--- src/rtl/unsigned_div_pkg.sv ---
// Shared types and elaboration-time helpers for the iterative unsigned divider.
package unsigned_div_pkg;

  typedef enum logic [1:0] {
    IDLE = 2'd0,
    CALC = 2'd1,
    DONE = 2'd2
  } state_e;

  function automatic int calc_iters(input int width, input int bpc);
    return (2 * width) / bpc;
  endfunction

  function automatic int cnt_width(input int width, input int bpc);
    return $clog2(calc_iters(width, bpc) + 1);
  endfunction

  function automatic bit bpc_legal(input int width, input int bpc);
    return ((bpc == 1) || (bpc == 2) || (bpc == 4)) && (((2 * width) % bpc) == 0);
  endfunction

endpackage

--- src/rtl/unsigned_div_step.sv ---
// One combinational restoring-division step: shift in a dividend bit, subtract if it fits.
module div_step #(
  parameter int WIDTH = 24
) (
  input  logic [WIDTH:0]   r,
  input  logic             bit_in,
  input  logic [WIDTH-1:0] divisor,
  output logic [WIDTH:0]   r_next,
  output logic             q_bit
);

  logic [WIDTH+1:0] r_shift;
  logic [WIDTH+1:0] diff;

  // One extra bit above r_shift turns the subtraction borrow into the compare result.
  assign r_shift = {r, bit_in};
  assign diff    = r_shift - {2'b00, divisor};
  assign q_bit   = ~diff[WIDTH+1];
  assign r_next  = q_bit ? diff[WIDTH:0] : r_shift[WIDTH:0];

endmodule

--- src/rtl/unsigned_div.sv ---
// Multi-cycle restoring unsigned divider: 2*WIDTH-bit dividend / WIDTH-bit divisor,
// BITS_PER_CYCLE quotient bits per clock. Handshake: a transfer happens on a rising
// edge where valid and ready are both high; valid holds its payload until accepted.
module unsigned_div
  import unsigned_div_pkg::*;
#(
  parameter int WIDTH          = 24,
  parameter int BITS_PER_CYCLE = 1
) (
  input  logic                 CLK,
  input  logic                 RST_N,
  input  logic                 IN_VALID,
  output logic                 IN_READY,
  input  logic [2*WIDTH-1:0]   DIVIDEND,
  input  logic [WIDTH-1:0]     DIVISOR,
  output logic                 OUT_VALID,
  input  logic                 OUT_READY,
  output logic [2*WIDTH-1:0]   QUOTIENT,
  output logic [WIDTH-1:0]     REMAINDER,
  output logic                 DIV_BY_ZERO
);

  localparam int N  = calc_iters(WIDTH, BITS_PER_CYCLE);
  localparam int CW = cnt_width(WIDTH, BITS_PER_CYCLE);

  if (!bpc_legal(WIDTH, BITS_PER_CYCLE)) begin : g_bad_bpc
    $error("unsigned_div: BITS_PER_CYCLE must be 1, 2 or 4 and divide 2*WIDTH");
  end

  state_e               state_q, state_d;
  logic [CW-1:0]        cnt_q, cnt_d;
  logic [2*WIDTH-1:0]   dvd_q, dvd_d;
  logic [WIDTH-1:0]     dsr_q, dsr_d;
  logic [WIDTH:0]       rem_q, rem_d;
  logic [2*WIDTH-1:0]   quo_q, quo_d;
  logic                 in_ready_q, in_ready_d;
  logic                 out_valid_q, out_valid_d;
  logic [2*WIDTH-1:0]   quotient_q, quotient_d;
  logic [WIDTH-1:0]     remainder_q, remainder_d;
  logic                 dbz_q, dbz_d;

  logic [WIDTH:0]          chain_r [BITS_PER_CYCLE+1];
  logic [BITS_PER_CYCLE-1:0] q_bits;
  logic [2*WIDTH-1:0]      quo_next;

  assign chain_r[0] = rem_q;

  // Steps are chained MSB first; the first step consumes the top dividend bit.
  for (genvar i = 0; i < BITS_PER_CYCLE; i++) begin : g_step
    div_step #(.WIDTH(WIDTH)) u_step (
      .r       (chain_r[i]),
      .bit_in  (dvd_q[2*WIDTH-1-i]),
      .divisor (dsr_q),
      .r_next  (chain_r[i+1]),
      .q_bit   (q_bits[BITS_PER_CYCLE-1-i])
    );
  end

  assign quo_next = (quo_q << BITS_PER_CYCLE) | {{(2*WIDTH-BITS_PER_CYCLE){1'b0}}, q_bits};

  always_comb begin
    state_d     = state_q;
    cnt_d       = cnt_q;
    dvd_d       = dvd_q;
    dsr_d       = dsr_q;
    rem_d       = rem_q;
    quo_d       = quo_q;
    in_ready_d  = in_ready_q;
    out_valid_d = out_valid_q;
    quotient_d  = quotient_q;
    remainder_d = remainder_q;
    dbz_d       = dbz_q;
    case (state_q)
      IDLE: begin
        in_ready_d = 1'b1;
        if (IN_VALID && in_ready_q) begin
          dvd_d      = DIVIDEND;
          dsr_d      = DIVISOR;
          rem_d      = '0;
          quo_d      = '0;
          cnt_d      = CW'(N);
          dbz_d      = 1'b0;
          in_ready_d = 1'b0;
          if (DIVISOR == '0) begin
            state_d     = DONE;
            out_valid_d = 1'b1;
            quotient_d  = '1;
            remainder_d = DIVIDEND[WIDTH-1:0];
            dbz_d       = 1'b1;
          end else begin
            state_d = CALC;
          end
        end
      end
      CALC: begin
        dvd_d = dvd_q << BITS_PER_CYCLE;
        rem_d = chain_r[BITS_PER_CYCLE];
        quo_d = quo_next;
        cnt_d = cnt_q - CW'(1);
        if (cnt_q == CW'(1)) begin
          state_d     = DONE;
          out_valid_d = 1'b1;
          quotient_d  = quo_next;
          remainder_d = chain_r[BITS_PER_CYCLE][WIDTH-1:0];
        end
      end
      DONE: begin
        if (OUT_READY) begin
          state_d     = IDLE;
          out_valid_d = 1'b0;
          in_ready_d  = 1'b1;
        end
      end
      default: begin
        state_d     = IDLE;
        out_valid_d = 1'b0;
        in_ready_d  = 1'b0;
      end
    endcase
  end

  always_ff @(posedge CLK or negedge RST_N) begin
    if (!RST_N) begin
      state_q     <= IDLE;
      cnt_q       <= '0;
      dvd_q       <= '0;
      dsr_q       <= '0;
      rem_q       <= '0;
      quo_q       <= '0;
      in_ready_q  <= 1'b0;
      out_valid_q <= 1'b0;
      quotient_q  <= '0;
      remainder_q <= '0;
      dbz_q       <= 1'b0;
    end else begin
      state_q     <= state_d;
      cnt_q       <= cnt_d;
      dvd_q       <= dvd_d;
      dsr_q       <= dsr_d;
      rem_q       <= rem_d;
      quo_q       <= quo_d;
      in_ready_q  <= in_ready_d;
      out_valid_q <= out_valid_d;
      quotient_q  <= quotient_d;
      remainder_q <= remainder_d;
      dbz_q       <= dbz_d;
    end
  end

  assign IN_READY    = in_ready_q;
  assign OUT_VALID   = out_valid_q;
  assign QUOTIENT    = quotient_q;
  assign REMAINDER   = remainder_q;
  assign DIV_BY_ZERO = dbz_q;

endmodule

--- config.mk ---
export PLATFORM = ihp-sg13g2
export DESIGN_NAME = unsigned_div
export DESIGN_NICKNAME = d
export VERILOG_FILES = /design/src/rtl/unsigned_div_pkg.sv /design/src/rtl/unsigned_div_step.sv /design/src/rtl/unsigned_div.sv
export SDC_FILE = /design/constraint.sdc
export NUM_CORES = 1
export LEC_CHECK = 0
export BUFFER_PORTS_ARGS = -buffer_cell sg13g2_buf_2
export CAP_MARGIN = 25
export CORE_MARGIN = 25
export CORE_UTILIZATION = 52
export CTS_CLUSTER_SIZE = 8
export DETAILED_ROUTE_END_ITERATION = 6
export PLACE_DENSITY_LB_ADDON = 0.12
export SLEW_MARGIN = 30
export SYNTH_ARGS = -nofsm -noshare
export SYNTH_HDL_FRONTEND = slang
export SYNTH_SLANG_ARGS = --single-unit
export TNS_END_PERCENT = 30
--- constraint.sdc ---
create_clock -name CLK -period 1.9 [get_ports CLK]
set_input_delay 0.38 -clock CLK [delete_from_list [all_inputs] [get_ports CLK]]
set_output_delay 0.38 -clock CLK [all_outputs]
set_load 0.05 [all_outputs]
### Word level (Yosys, flattened, before mapping)

Index checks and enable logic that the tools add are counted.

* flip-flop bits (word level): 227
* input port bits: 76
* output and inout bits: 75
* logic and storage cells: 64

* add/sub/neg operators: 2
* equal/unequal tests: 7
* multiplexer cells: 31
* bitwise logic cells: 3
* reduce and logical (&&, ||, !) cells: 10

Operators by type and width (count)
* $mux W48: 4
* $pmux W48 S2: 2
* $pmux W47 S2: 1
* $mux W24: 3
* $mux W25: 2
* $pmux W25 S2: 1
* $or A48 B1 Y48: 1
* $pmux W24 S2: 1
* $mux W47: 1
* $sub A26 B24 Y26: 1
* $logic_not A24 Y1: 1
* $pmux W6 S2: 1
* $mux W2: 4
* $ne A2 B2 Y1 const B: 4
* $reduce_and A4 Y1: 2
* $mux W1: 7
* $eq A6 B1 Y1 const B: 1
* $mux W6: 1
* $pmux W1 S3: 2
* $pmux W2 S3: 1
* $reduce_and A2 Y1: 3
* $sub A6 B1 Y6 const B: 1
* $reduce_and A3 Y1: 1
* $eq A2 B1 Y1 const B: 1
* other kinds (5): 6

### Longest topological paths before layout

Gate-level depths: netlist of run 1.

* depth after elaboration: 5
* mapped depth: 17
* gate-level depth less buffers: 13

### By module

Synthesis of run 1 repeated with hierarchy kept, for this count alone.

* cell total of the unflattened synthesis: 1061
* area, all modules: 20565.2 µm²

By module, submodules not included
* unsigned_div: instances 1, cells an instance 800, area an instance 17865.5 µm², seq. area each 11120.5 µm²
* div_step: instances 1, cells an instance 261, area an instance 2699.7 µm², seq. area each 0.0 µm²

### Worst setup path after synthesis of run 1

Ideal clock, no wire load.

* kind: reg-to-reg
* start: register dsr_q[7]
* end: register remainder_q[22] (netlist: REMAINDER[22])
* library setup time: 0.122 ns
* data arrival time: 1.977 ns
* data required time: 1.778 ns
* setup slack: -0.199 ns
* stages on the path, launching flop included: 16
* buffers on the path: 3
* clock period less this slack: 2.099 ns
* cells stage by stage: dfrbpq_1 -> nand2b_1 -> a21oi_1 -> a221oi_1 -> and4_1 -> a221oi_1 -> buf_4 -> a221oi_1 -> o21ai_1 -> nor3_2 -> xnor2_1 -> buf_8 -> buf_16 -> nand3_1 -> or4_1 -> nand4_1

* cells in the longest elaborated chain, start to end: 4

Ends and longest elaborated chain
* start, declared: RTL line unsigned_div.sv:33 `logic [WIDTH-1:0] dsr_q, dsr_d;`
* start signal, assigned: RTL line unsigned_div.sv:139 `dsr_q <= dsr_d;`
* $sub A26 B24 Y26: RTL line unsigned_div_step.sv:17 `assign diff = r_shift - {2'b00, divisor};`
* $mux W25: RTL line unsigned_div_step.sv:19 `assign r_next = q_bit ? diff[WIDTH:0] : r_shift[WIDTH:0];`
* $mux W24: RTL line unsigned_div.sv:100 `if (cnt_q == CW'(1)) begin`
* $pmux W24 S2: RTL line unsigned_div.sv:73 `case (state_q)`
* end signal, assigned: RTL line unsigned_div.sv:145 `remainder_q <= remainder_d;`
* end, declared: RTL line unsigned_div.sv:39 `logic [WIDTH-1:0] remainder_q, remainder_d;`

No other way between the ends. The select of a mux whose other input is x is not followed.
A chain may end at the register's enable or synchronous reset.

### Final worst setup path of run 1

* start: register dsr_q[7]
* end: register remainder_q[21] (netlist: REMAINDER[21])

Same word-level chain as after synthesis.

==> metrics.txt, run 1 <==
CTS H-tree lvls=3; Peak VDD IR=20,600 µV; mapped cell area=19,800 µm²; YS warnings=1; internal cell power=0.0164 W; Crit-path slowest cell=dfrbpq_2; failing checks=negative setup slack; crit-path most repeated cell=a221oi_1; required time worst endpoint=2070 ps; max-fanout violation count=0; critical path fanouts, max=7; Worst path depth=17; starting density of the core=52.8%; pin count of the biggest net entering global routing=9; Net Sw Frac=33.8%; Crit Path Category=reg2reg; Net Count, Synth=1,282; Synth cell types=35; gr busiest metal=Metal2; XOR/XNOR Fraction of Synth Area=2.85%; syn avg cell area=16.5 µm²; die extent in y=245 µm; drc violations=0; CP top delay family=simple AND/OR/NAND/NOR gates; main combinational cell family by area after synthesis=compound AO/OA/AOI/OAI gates; vias in the first global route=10,004; Sum Neg Setup Slack=-14,470 ps; number of detailed-route iterations in the first pass=5; fin crit period=2260 ps; max-slew violation count=0; final setup violation count=50; Cell Chain, Critical Path=nand2b_1, a21oi_1, a221oi_1, and4_1, a221oi_1, buf_2, a221oi_1, buf_2, buf_1, a21oi_2, nor3_2, xnor2_1, buf_4, nand2b_1, mux2_2, or4_1, nand4_1; Die Wd=245 µm; Antenna Cells=0; status=complete, but fails checks; Post-Route Skew=7.85 ps; total core area=37,600 µm²; mux cell area share after synthesis=1.28%; gr usage total=9.33%; DRT antenna net count=0; Clock Pin Slew Worst Setup and Hold Paths=30 ps; Avg WL per Cell=27.0 µm; share of cells above drive strength 1=17.3%; Clock Tree Buf Depth=3; IO Count=151; Remaining Overflow, GRT=0; Detailed Route Iter0 Violations=561; period utilisation layout=119%; # nets final=1,696; global routing usage on Metal4=0.0637%; CP Capture Type=flip-flop; post-synthesis simple-gate area fraction=11.8%; Post-Route WL=43,800 µm; fmax=442 MHz; sequential power share=40.1%; combinational group share of total power=42.6%; clock latency on the worst-skew pair=290 ps; slowest stage delay, CP=180 ps; Std-Cell Rows=51; Bufs and invs on worst path=4; r2r worst-path depth=17; sequential area share after synthesis=56.0%; Yosys reg bits=227; first-pass GRT wire length=67,500 µm; Post-Syn Instances=1,206; antenna violations before repair=0; Post-DP HPWL=34,200 µm; CTS root buf=buf_8; grt Metal2 use=23.8%; num tapcells=0; top_reg_cell synth=dfrbpq_1; Vias=9,755; CTS Buf Count=38; Metal3 Use GR=14.4%; RSZ-0062 raised after global routing=yes; Final GP Congestion=0.533; area delta synth->final=26.5%; Final Hold Viols=0; arrival time worst endpoint=2440 ps; number of port buffers=150; Worst-Margin Slew=330 ps; Psw=0.00838 W; Hold WS=256 ps; clock power share=17.3%; clock sinks=227; slew margin rel.=86.8%; Hold Path Cell Cnt=2; Via-to-Cell Ratio=6.01; max cap viols=0; Worst Slack Setup Final=-364 ps; leakage power=950 nW; die area=60,200 µm²; CTS tree=done; Setup crit start kind=flip-flop; Compound-Gate Fraction of Synth Area=19.9%; HP Class=in2reg; PwrDens=988 nW/µm²
## routing by layer
layer | up-vias | wire [µm] | part of all wire, %
Metal5 | - | 46 | 0.11
Metal4 | 4 | 1100 | 2.5
Metal3 | 188 | 18800 | 43
Metal2 | 4477 | 23800 | 54
Metal1 | 5086 | - | -
## Yosys cell counts, types with 6 or more instances
master	number	share of area, %
a221oi_1	10	0.73
or3_1	6	0.38
or2_1	6	0.27
nor2b_1	12	0.55
xor2_1	11	0.80
mux2_1	14	1.3
nand3_1	17	0.78
nor3_1	9	0.41
and2_1	26	1.2
a21o_1	14	0.90
nor2_1	27	0.99
nand2_1	110	4.0
o21ai_1	239	11
nand4_1	8	0.44
a22oi_1	85	4.6
a21oi_1	55	2.5
inv_1	156	4.3
dfrbpq_1	227	56
xnor2_1	28	2.0
buf_1	85	3.1
nor4_1	8	0.44
nand2b_1	27	1.2
## kinds of logic (layout without fill, tap and decap cells)
| family | count (synthesis) | count (layout) |
|---|---|---|
| multiplexers | 14 | 14 |
| flip-flops | 227 | 227 |
| AO/OA/AOI/OAI | 405 | 405 |
| buffers and inverters | 248 | 664 |
| AND/OR/NAND/NOR | 273 | 273 |
| XOR/XNOR | 39 | 39 |
## stage by stage
step / worst slack [ps] / std cells / util [%] / total power [W] / area, µm²
global route: -519 / 1622 / 66.8 / 0.0261 / 25100
global placement: -228 / 1567 / 61.7 / 0.0199 / 23200
finish: -364 / 1622 / 66.8 / 0.0248 / 25100
floorplan: -180 / 1206 / - / 0.0163 / 19900
CTS: -300 / 1619 / 66.5 / 0.0246 / 25000
detailed placement: -330 / 1569 / 61.7 / 0.0201 / 23200
## worst register-to-register path: stages, from the launching register on
cell,delay (ps)
dfrbpq_2,180
nand2b_1,90
a21oi_1,80
a221oi_1,170
and4_1,180
a221oi_1,80
buf_2,110
a221oi_1,130
buf_2,110
buf_1,90
a21oi_2,70
nor3_2,80
xnor2_1,160
buf_4,160
nand2b_1,80
mux2_2,170
or4_1,170
nand4_1,40
## flip-flops by register name, summed over array words and instances (netlist names), 2 cells and up
| signal | flops |
|---|---|
| state_q | 2 |
| dsr_q | 24 |
| rem_q | 25 |
| quo_q | 47 |
| QUOTIENT | 48 |
| dvd_q | 48 |
| REMAINDER | 24 |
| cnt_q | 6 |
## power by group through the flow
| stage | combinational [W] | sequential [W] | clock [W] |
|---|---|---|---|
| 6_report | 0.0106 | 0.00995 | 0.00430 |
| 2_1_floorplan | 0.00529 | 0.0110 | 0 |
| 5_1_grt | 0.0115 | 0.0101 | 0.00451 |
| 4_1_cts | 0.0103 | 0.00996 | 0.00433 |
| 3_5_place_dp | 0.0101 | 0.0100 | 0 |
| 3_3_place_gp | 0.00989 | 0.00998 | 0 |
## final timing paths
check                                from             to  slack [ps]
worst max-delay path             dsr_q[7]  REMAINDER[21]        -360
worst min-delay path            OUT_READY     state_q[1]         260
worst max register to register   dsr_q[7]  REMAINDER[21]        -360
worst min register to register  dvd_q[43]      dvd_q[43]         280
max in group asynchronous           RST_N      quo_q[26]         930
min in group asynchronous           RST_N      dvd_q[39]         340
## what timing repair did
item,CTS,global route
endpoints found under the setup margin,50,57
hold buffers,0,0
pin swaps,26,15
hold endpoints to repair,0,0
gates resized for setup,5,17
setup buffers,8,3
## layout by cell type (no fill, tap or decap), drive strengths merged
master	count
xor2	11
or3	6
nand3b	5
nor4	8
or4	4
or2	6
mux2	14
nand3	17
a21oi	57
nand2	111
nand4	8
dfrbpq	227
inv	156
a21o	14
xnor2	28
a221oi	10
buf	508
o21ai	239
nor3	10
nor2b	13
a22oi	85
and4	1
nor2	28
and2	26
nand2b	27
and3	3
## final cells by class
class                   count  area, µm²
clock buffers              42       1710
multi-input cells         731       7200
repair buffers            466       4230
fillers                  1877      12500
flip-flops and latches    227      11100
inverters                 156        849
No activity file was read; power rests on OpenSTA's default activity.
==> run 2, diff against run 1 <==
--- a/config.mk
+++ b/config.mk
@@ -7,8 +7,8 @@
 export LEC_CHECK = 0
 export BUFFER_PORTS_ARGS = -buffer_cell sg13g2_buf_2
 export CAP_MARGIN = 25
-export CORE_MARGIN = 25
-export CORE_UTILIZATION = 52
+export CORE_MARGIN = 20
+export CORE_UTILIZATION = 58
 export CTS_CLUSTER_SIZE = 8
 export DETAILED_ROUTE_END_ITERATION = 6
 export PLACE_DENSITY_LB_ADDON = 0.12
==> constraint.sdc (replaced) <==
create_clock -name CLK -period 2.1 [get_ports CLK]
set_input_delay 0.42 -clock CLK [delete_from_list [all_inputs] [get_ports CLK]]
set_output_delay 0.42 -clock CLK [all_outputs]
set_load 0.05 [all_outputs]
==> run 2 against run 1 <==
  * The run still ends with negative setup slack unresolved
  * Worst setup slack better by 160 ps
  * Clock skew hardly changed
  * Combinational power is 15% lower
  * Power is 11% lower
  * Global-route usage is 1.4 points higher
  * Final area is 2.8% lower
  * Non-clock buffer count is 64 lower
  * Maximum frequency is 1.6% lower
  * Clock power is 9.3% lower
  * Sequential cell count stayed put
  * Final cell count is 3.9% lower
  * Count of clock-buffer cells in the layout stayed put
==> metrics.txt, run 2 (synthesized netlist as in run 1, its figures left out) <==
# nets final=1,632 (-3.8%); clock sinks=227 (unchanged); Setup WS pre-CTS=-148 ps (+182 ps); sequential power share=41.2% (+1.1 points); fill count=1,543 (-18%); Psw=0.00755 W (-9.8%); Avg WL per Cell=27.2 µm (+0.90%); Bufs and invs on worst path=7 (+3); gr usage total=10.8% (+1.4 points); Antenna Cells=0 (unchanged); area delta synth->final=23.0%; Std-Cell Rows=48 (-5.9%); internal cell power=0.0145 W (-12%); fin crit period=2300 ps (+36.2 ps); Die Wd=225 µm (-8.3%); Worst-Margin Slew=346 ps (+15.1 ps); Clock Tree Buf Depth=3 (unchanged); starting density of the core=59.2% (+6.4 points); slowest stage delay, CP=190 ps (about the same); Final GP Congestion=0.541 (+1.6%); Post-Route Skew=7.44 ps (-0.409 ps); slew margin rel.=86.2% (-0.60 points); Worst path depth=19 (+2); die area=50,600 µm² (-16%); Final Hold Viols=0 (unchanged); DRT antenna net count=0 (unchanged); Post-Route WL=42,400 µm (-3.1%); Cell Chain, Critical Path=nand2b_2, a21oi_2, a221oi_1, and4_1, a221oi_1, buf_2, buf_2, a22oi_1, a21o_1, nor2_2, buf_2, buf_1, buf_1, o21ai_1, nand3_1, xnor2_1, buf_1, a22oi_1, inv_1; IO Count=151 (unchanged); PwrDens=901 nW/µm² (-8.8%); HP Class=reg2reg; combinational group share of total power=41.1% (-1.5 points); number of detailed-route iterations in the first pass=5 (unchanged); num tapcells=0 (unchanged); final setup violation count=48 (-4.0%); Worst Slack Setup Final=-200 ps (+164 ps); CP top delay family=compound AO/OA/AOI/OAI gates; Hold Path Cell Cnt=2 (unchanged); die extent in y=225 µm (-8.3%); Via-to-Cell Ratio=6.18 (+2.8%); number of port buffers=150 (unchanged); fmax=435 MHz (-1.6%); CTS Buf Count=38 (unchanged); arrival time worst endpoint=2470 ps (+30 ps); Net Sw Frac=34.3% (+0.56 points); Setup crit start kind=flip-flop; Clock Pin Slew Worst Setup and Hold Paths=30 ps (about the same); Final Power=0.0220 W (-11%); clock latency on the worst-skew pair=290 ps (about the same); Final Instance Area=24,400 µm² (-2.8%); Crit Path Category=reg2reg; share of cells above drive strength 1=17.0% (-0.32 points); Remaining Overflow, GRT=0 (unchanged); Finished Core Util=72.8% (+6.0 points); Crit-path slowest cell=and4_1; failing checks=negative setup slack; Detailed Route Iter0 Violations=561 (unchanged); antenna violations before repair=0 (unchanged); pin count of the biggest net entering global routing=9 (unchanged); CTS Hold Bufs=0 (unchanged); r2r worst-path depth=19 (+2); Peak VDD IR=25,000 µV (+21%); commonest non-fill, non-tap cells in the layout=239 x o21ai_1, 227 x dfrbpq_1, 203 x buf_1; vias in the first global route=9,590 (-4.1%); CTS root buf=buf_8; Post-DP HPWL=32,500 µm (-5.1%); clock power share=17.7% (+0.4 points); RSZ-0062 raised after global routing=yes; max-slew violation count=0 (unchanged); critical path fanouts, max=4 (-3); Vias=9,635 (-1.2%); leakage power=736 nW (-23%); max-fanout violation count=0 (unchanged); period utilisation layout=110% (-9.6 points); status=complete, but fails checks; required time worst endpoint=2270 ps (+200 ps); first-pass GRT wire length=64,900 µm (-3.9%); CTS tree=done; Placed Area=22,400 µm² (-3.4%); CP Capture Type=flip-flop; max cap viols=0 (unchanged); CTS H-tree lvls=3 (unchanged); total core area=33,500 µm² (-11%); drc violations=0 (unchanged); most common cell after layout, fill and taps aside=o21ai_1
-- run 2: final timing paths --
kind                       startpoint      endpoint  slack [ps]
min                         dvd_q[28]     dvd_q[28]         280
max in group asynchronous       RST_N  REMAINDER[2]         990
max reg2reg                  dsr_q[7]     rem_q[19]        -200
min in group asynchronous       RST_N   DIV_BY_ZERO         420
min reg2reg                 dvd_q[28]     dvd_q[28]         280
max                          dsr_q[7]     rem_q[19]        -200
-- run 2: cell type report --
cell class	instances	area [µm²]	area share (%)
Multi-Input combinational cell	731	7200	29.5
Inverter	156	849	3.48
Sequential cell	227	11100	45.5
Clock buffer	42	1710	7.00
Timing Repair Buffer	402	3540	14.5
-- run 2: layer usage --
metal   part of all wire [%]  wire length [µm]  GRT usage (%)  vias to the layer above
Metal1                     -                 -              -                     4956
Metal2                    55             23200           28.0                     4435
Metal3                    42             17900           16.2                      240
Metal4                   3.1              1320          0.147                        4
Metal5                 0.012                 5              0                        -
-- run 2: repair_timing --
action | 4_1_cts | 5_1_grt
setup buffers | 16 | 8
endpoints found under the setup margin | 48 | 50
resized for setup | 12 | 16
pin swaps | 24 | 23
-- run 2: tightest hold or removal path: cells and delay by family, from the launching register on --
kind | cells | cell delay, ps
AO/OA/AOI/OAI | 1 | 40
flip-flops | 1 | 180
AND/OR/NAND/NOR | 1 | 40
-- run 2: power groups by stage --
stage / combinational (W) / sequential [W] / clock, W
floorplan: 0.00473 / 0.00997 / 0
global placement: 0.00821 / 0.00908 / 0
detailed placement: 0.00841 / 0.00911 / 0
CTS: 0.00873 / 0.00907 / 0.00391
global route: 0.00984 / 0.00921 / 0.00406
finish: 0.00903 / 0.00907 / 0.00390
-- run 2: metrics by stage --
stage / setup TNS (ps) / hold WS, ps / instances
6_report: -5440 / 283 / 1558
5_1_grt: -15800 / 267 / 1558
4_1_cts: -2480 / 276 / 1550
3_5_place_dp: -4210 / 278 / 1493
3_3_place_gp: -1.98 / 273 / 1493
2_1_floorplan: 0 / 263 / 1206
==> run 3, diff against run 2 <==
--- a/config.mk
+++ b/config.mk
@@ -12,6 +12,7 @@
 export CTS_CLUSTER_SIZE = 8
 export DETAILED_ROUTE_END_ITERATION = 6
 export PLACE_DENSITY_LB_ADDON = 0.12
+export SETUP_SLACK_MARGIN = 0.5
 export SLEW_MARGIN = 30
 export SYNTH_ARGS = -nofsm -noshare
 export SYNTH_HDL_FRONTEND = slang
==> run 3 against run 2 <==
  * Sequential cell count stayed put
  * Non-clock buffer count grew 8
  * Worst hold slack got worse by 0.80 ps
  * The run still ends with negative setup slack unresolved
  * Maximum frequency up 1.1%
  * Final cell count increased by 0.51%
==> metrics.txt, run 3 (synthesized netlist as in run 1, its figures left out) <==
final setup violation count=45 (-6.3%); Psw=0.00754 W (-0.23%); share of cells above drive strength 1=18.1% (+1.1 points); IO Count=151 (unchanged); PwrDens=899 nW/µm² (-0.25%); max-slew violation count=0 (unchanged); num tapcells=0 (unchanged); fmax=440 MHz (+1.1%); combinational group share of total power=42.2% (+1.1 points); max cap viols=0 (unchanged); Crit-path slowest cell=nor2_1; clock power share=17.2% (-0.5 points); CP Capture Type=flip-flop; Setup crit start kind=flip-flop; Finished Core Util=74.2% (+1.3 points); leakage power=732 nW (-0.54%); Peak VDD IR=14,900 µV (-41%); Post-Route WL=41,700 µm (-1.7%); drc violations=0 (unchanged); Sum Neg Setup Slack=-3530 ps (+1900 ps); area delta synth->final=25.3%; Clock Pin Slew Worst Setup and Hold Paths=30 ps (about the same); crit-path most repeated cell=buf_1; RSZ-0062 raised after global routing=yes; arrival time worst endpoint=2430 ps (-40 ps); clock sinks=227 (unchanged); sequential power share=40.6% (-0.6 points); slew margin rel.=87.3% (+1.1 points); first-pass GRT wire length=64,200 µm (-1.1%); Post-Route Skew=7.67 ps (+0.232 ps); Cells after DPL=1,497 (+0.27%); CTS Buf Count=38 (unchanged); antenna violations before repair=0 (unchanged); Final GP Congestion=0.535 (-1.2%); die area=50,600 µm² (unchanged); Crit Reg-Reg Endpoint=rem_q[13]; Final Instance Area=24,900 µm² (+1.8%); r2r worst-path depth=22 (+3); Detailed Route Iter0 Violations=514 (-8.4%); Placed Area=22,500 µm² (+0.28%); Via-to-Cell Ratio=6.20 (+0.21%); Reg-to-Reg Start=dsr_q[7]; DRT antenna net count=0 (unchanged); most common cell after layout, fill and taps aside=o21ai_1; gr usage total=10.6% (-0.20 points); max-fanout violation count=0 (unchanged); CTS tree=done; Clock Tree Buf Depth=3 (unchanged); Worst-Margin Slew=318 ps (-27.3 ps); R2R Setup Slk=-180 ps (+20 ps); pin count of the biggest net entering global routing=9 (unchanged); number of detailed-route iterations in the first pass=4 (-1); Final Hold Viols=0 (unchanged); Die Wd=225 µm (unchanged); Cell Chain, Critical Path=nand2b_2, buf_1, buf_1, buf_1, buf_1, buf_1, buf_1, buf_1, buf_1, buf_1, buf_1, buf_1, buf_2, a21oi_1, o21ai_1, nor2_1, a221oi_1, nand3b_1, xor2_1, nand2_2, xnor2_1, o21ai_1; commonest non-fill, non-tap cells in the layout=239 x o21ai_1, 226 x dfrbpq_1, 206 x buf_1; status=complete, but fails checks; Bufs and invs on worst path=12 (+5); failing checks=negative setup slack; Layout Cells excl Fill=1,566 (+0.51%); CP top delay family=buffers and inverters; Post-DP HPWL=31,900 µm (-1.7%); required time worst endpoint=2250 ps (-20 ps); # nets final=1,640 (+0.49%); Hold Path Cell Cnt=2 (unchanged); Vias=9,705 (+0.73%); Antenna Cells=0 (unchanged); Hold Crit Endpoint=dvd_q[36]; fill count=1,472 (-4.6%); number of port buffers=150 (unchanged); Remaining Overflow, GRT=0 (unchanged); die extent in y=225 µm (unchanged); fin crit period=2280 ps (-24.9 ps); Worst Slack Setup Final=-175 ps (+24.9 ps); CTS root buf=buf_8; internal cell power=0.0148 W (+2.5%); hold wc startpoint=dvd_q[36]; Final Power=0.0224 W (+1.6%); HP Class=reg2reg; starting density of the core=59.2% (unchanged); period utilisation layout=108% (-1.2 points); Crit Path Category=reg2reg; Avg WL per Cell=26.6 µm (-2.2%); vias in the first global route=9,790 (+2.1%); clock latency on the worst-skew pair=290 ps (about the same); CTS Hold Bufs=0 (unchanged); total core area=33,500 µm² (unchanged); critical path fanouts, max=4 (unchanged); CTS H-tree lvls=3 (unchanged); Std-Cell Rows=48 (unchanged); slowest stage delay, CP=190 ps (about the same); Net Sw Frac=33.7% (-0.61 points)
[run 3: worst max-delay path by stage]
stage | endpoint | depth (start not counted) | slack [ps] | startpoint
final | rem_q[13] | 22 | -180 | dsr_q[7]
after global routing | REMAINDER[10] | 22 | -330 | dsr_q[7]
after CTS | REMAINDER[16] | 18 | -90 | dsr_q[7]
after detailed placement | REMAINDER[16] | 16 | -120 | dsr_q[7]
after global placement | REMAINDER[22] | 14 | -40 | dsr_q[7]
after floorplan | REMAINDER[4] | 16 | 20 | dsr_q[7]
[run 3: tightest hold or removal path, stage by stage, from the launching register on]
cell,delay (ps)
dfrbpq_1,180
nand2_1,40
o21ai_1,40
[run 3: layout make-up]
type	instances	area, µm²	area share, %
flip-flops and latches	227	11100	44.7
multi-input cells	731	7250	29.2
repair buffers	410	3930	15.8
clock buffers	42	1710	6.87
inverters	156	849	3.42
[run 3: power groups by stage]
stage / Combinational (W) / Clock (W) / Sequential [W]
global route: 0.0103 / 0.00403 / 0.00920
global placement: 0.00825 / 0 / 0.00907
floorplan: 0.00479 / 0 / 0.00998
CTS: 0.00876 / 0.00387 / 0.00906
detailed placement: 0.00843 / 0 / 0.00908
finish: 0.00943 / 0.00385 / 0.00907
[run 3: per-layer routing]
metal	wire, µm	global-route usage, %	vias up
Metal2	21600	26.2	4456
Metal4	1580	0.0777	2
Metal3	18500	16.9	253
Metal1	-	-	4994
Metal5	2	0	-
[run 3: stage by stage]
stage / hold slack, ps / setup slack (ps)
after detailed placement: 275 / -125
after floorplan: 263 / 20.0
after CTS: 281 / -90.0
after global placement: 274 / -37.7
final: 283 / -175
after global routing: 279 / -328
[run 3: what timing repair did]
item                                    CTS  global route
hold endpoints to repair                  0             0
endpoints found under the setup margin  114           124
pin swaps                                35            37
gates resized for setup                  21            40
setup buffers                            17            10
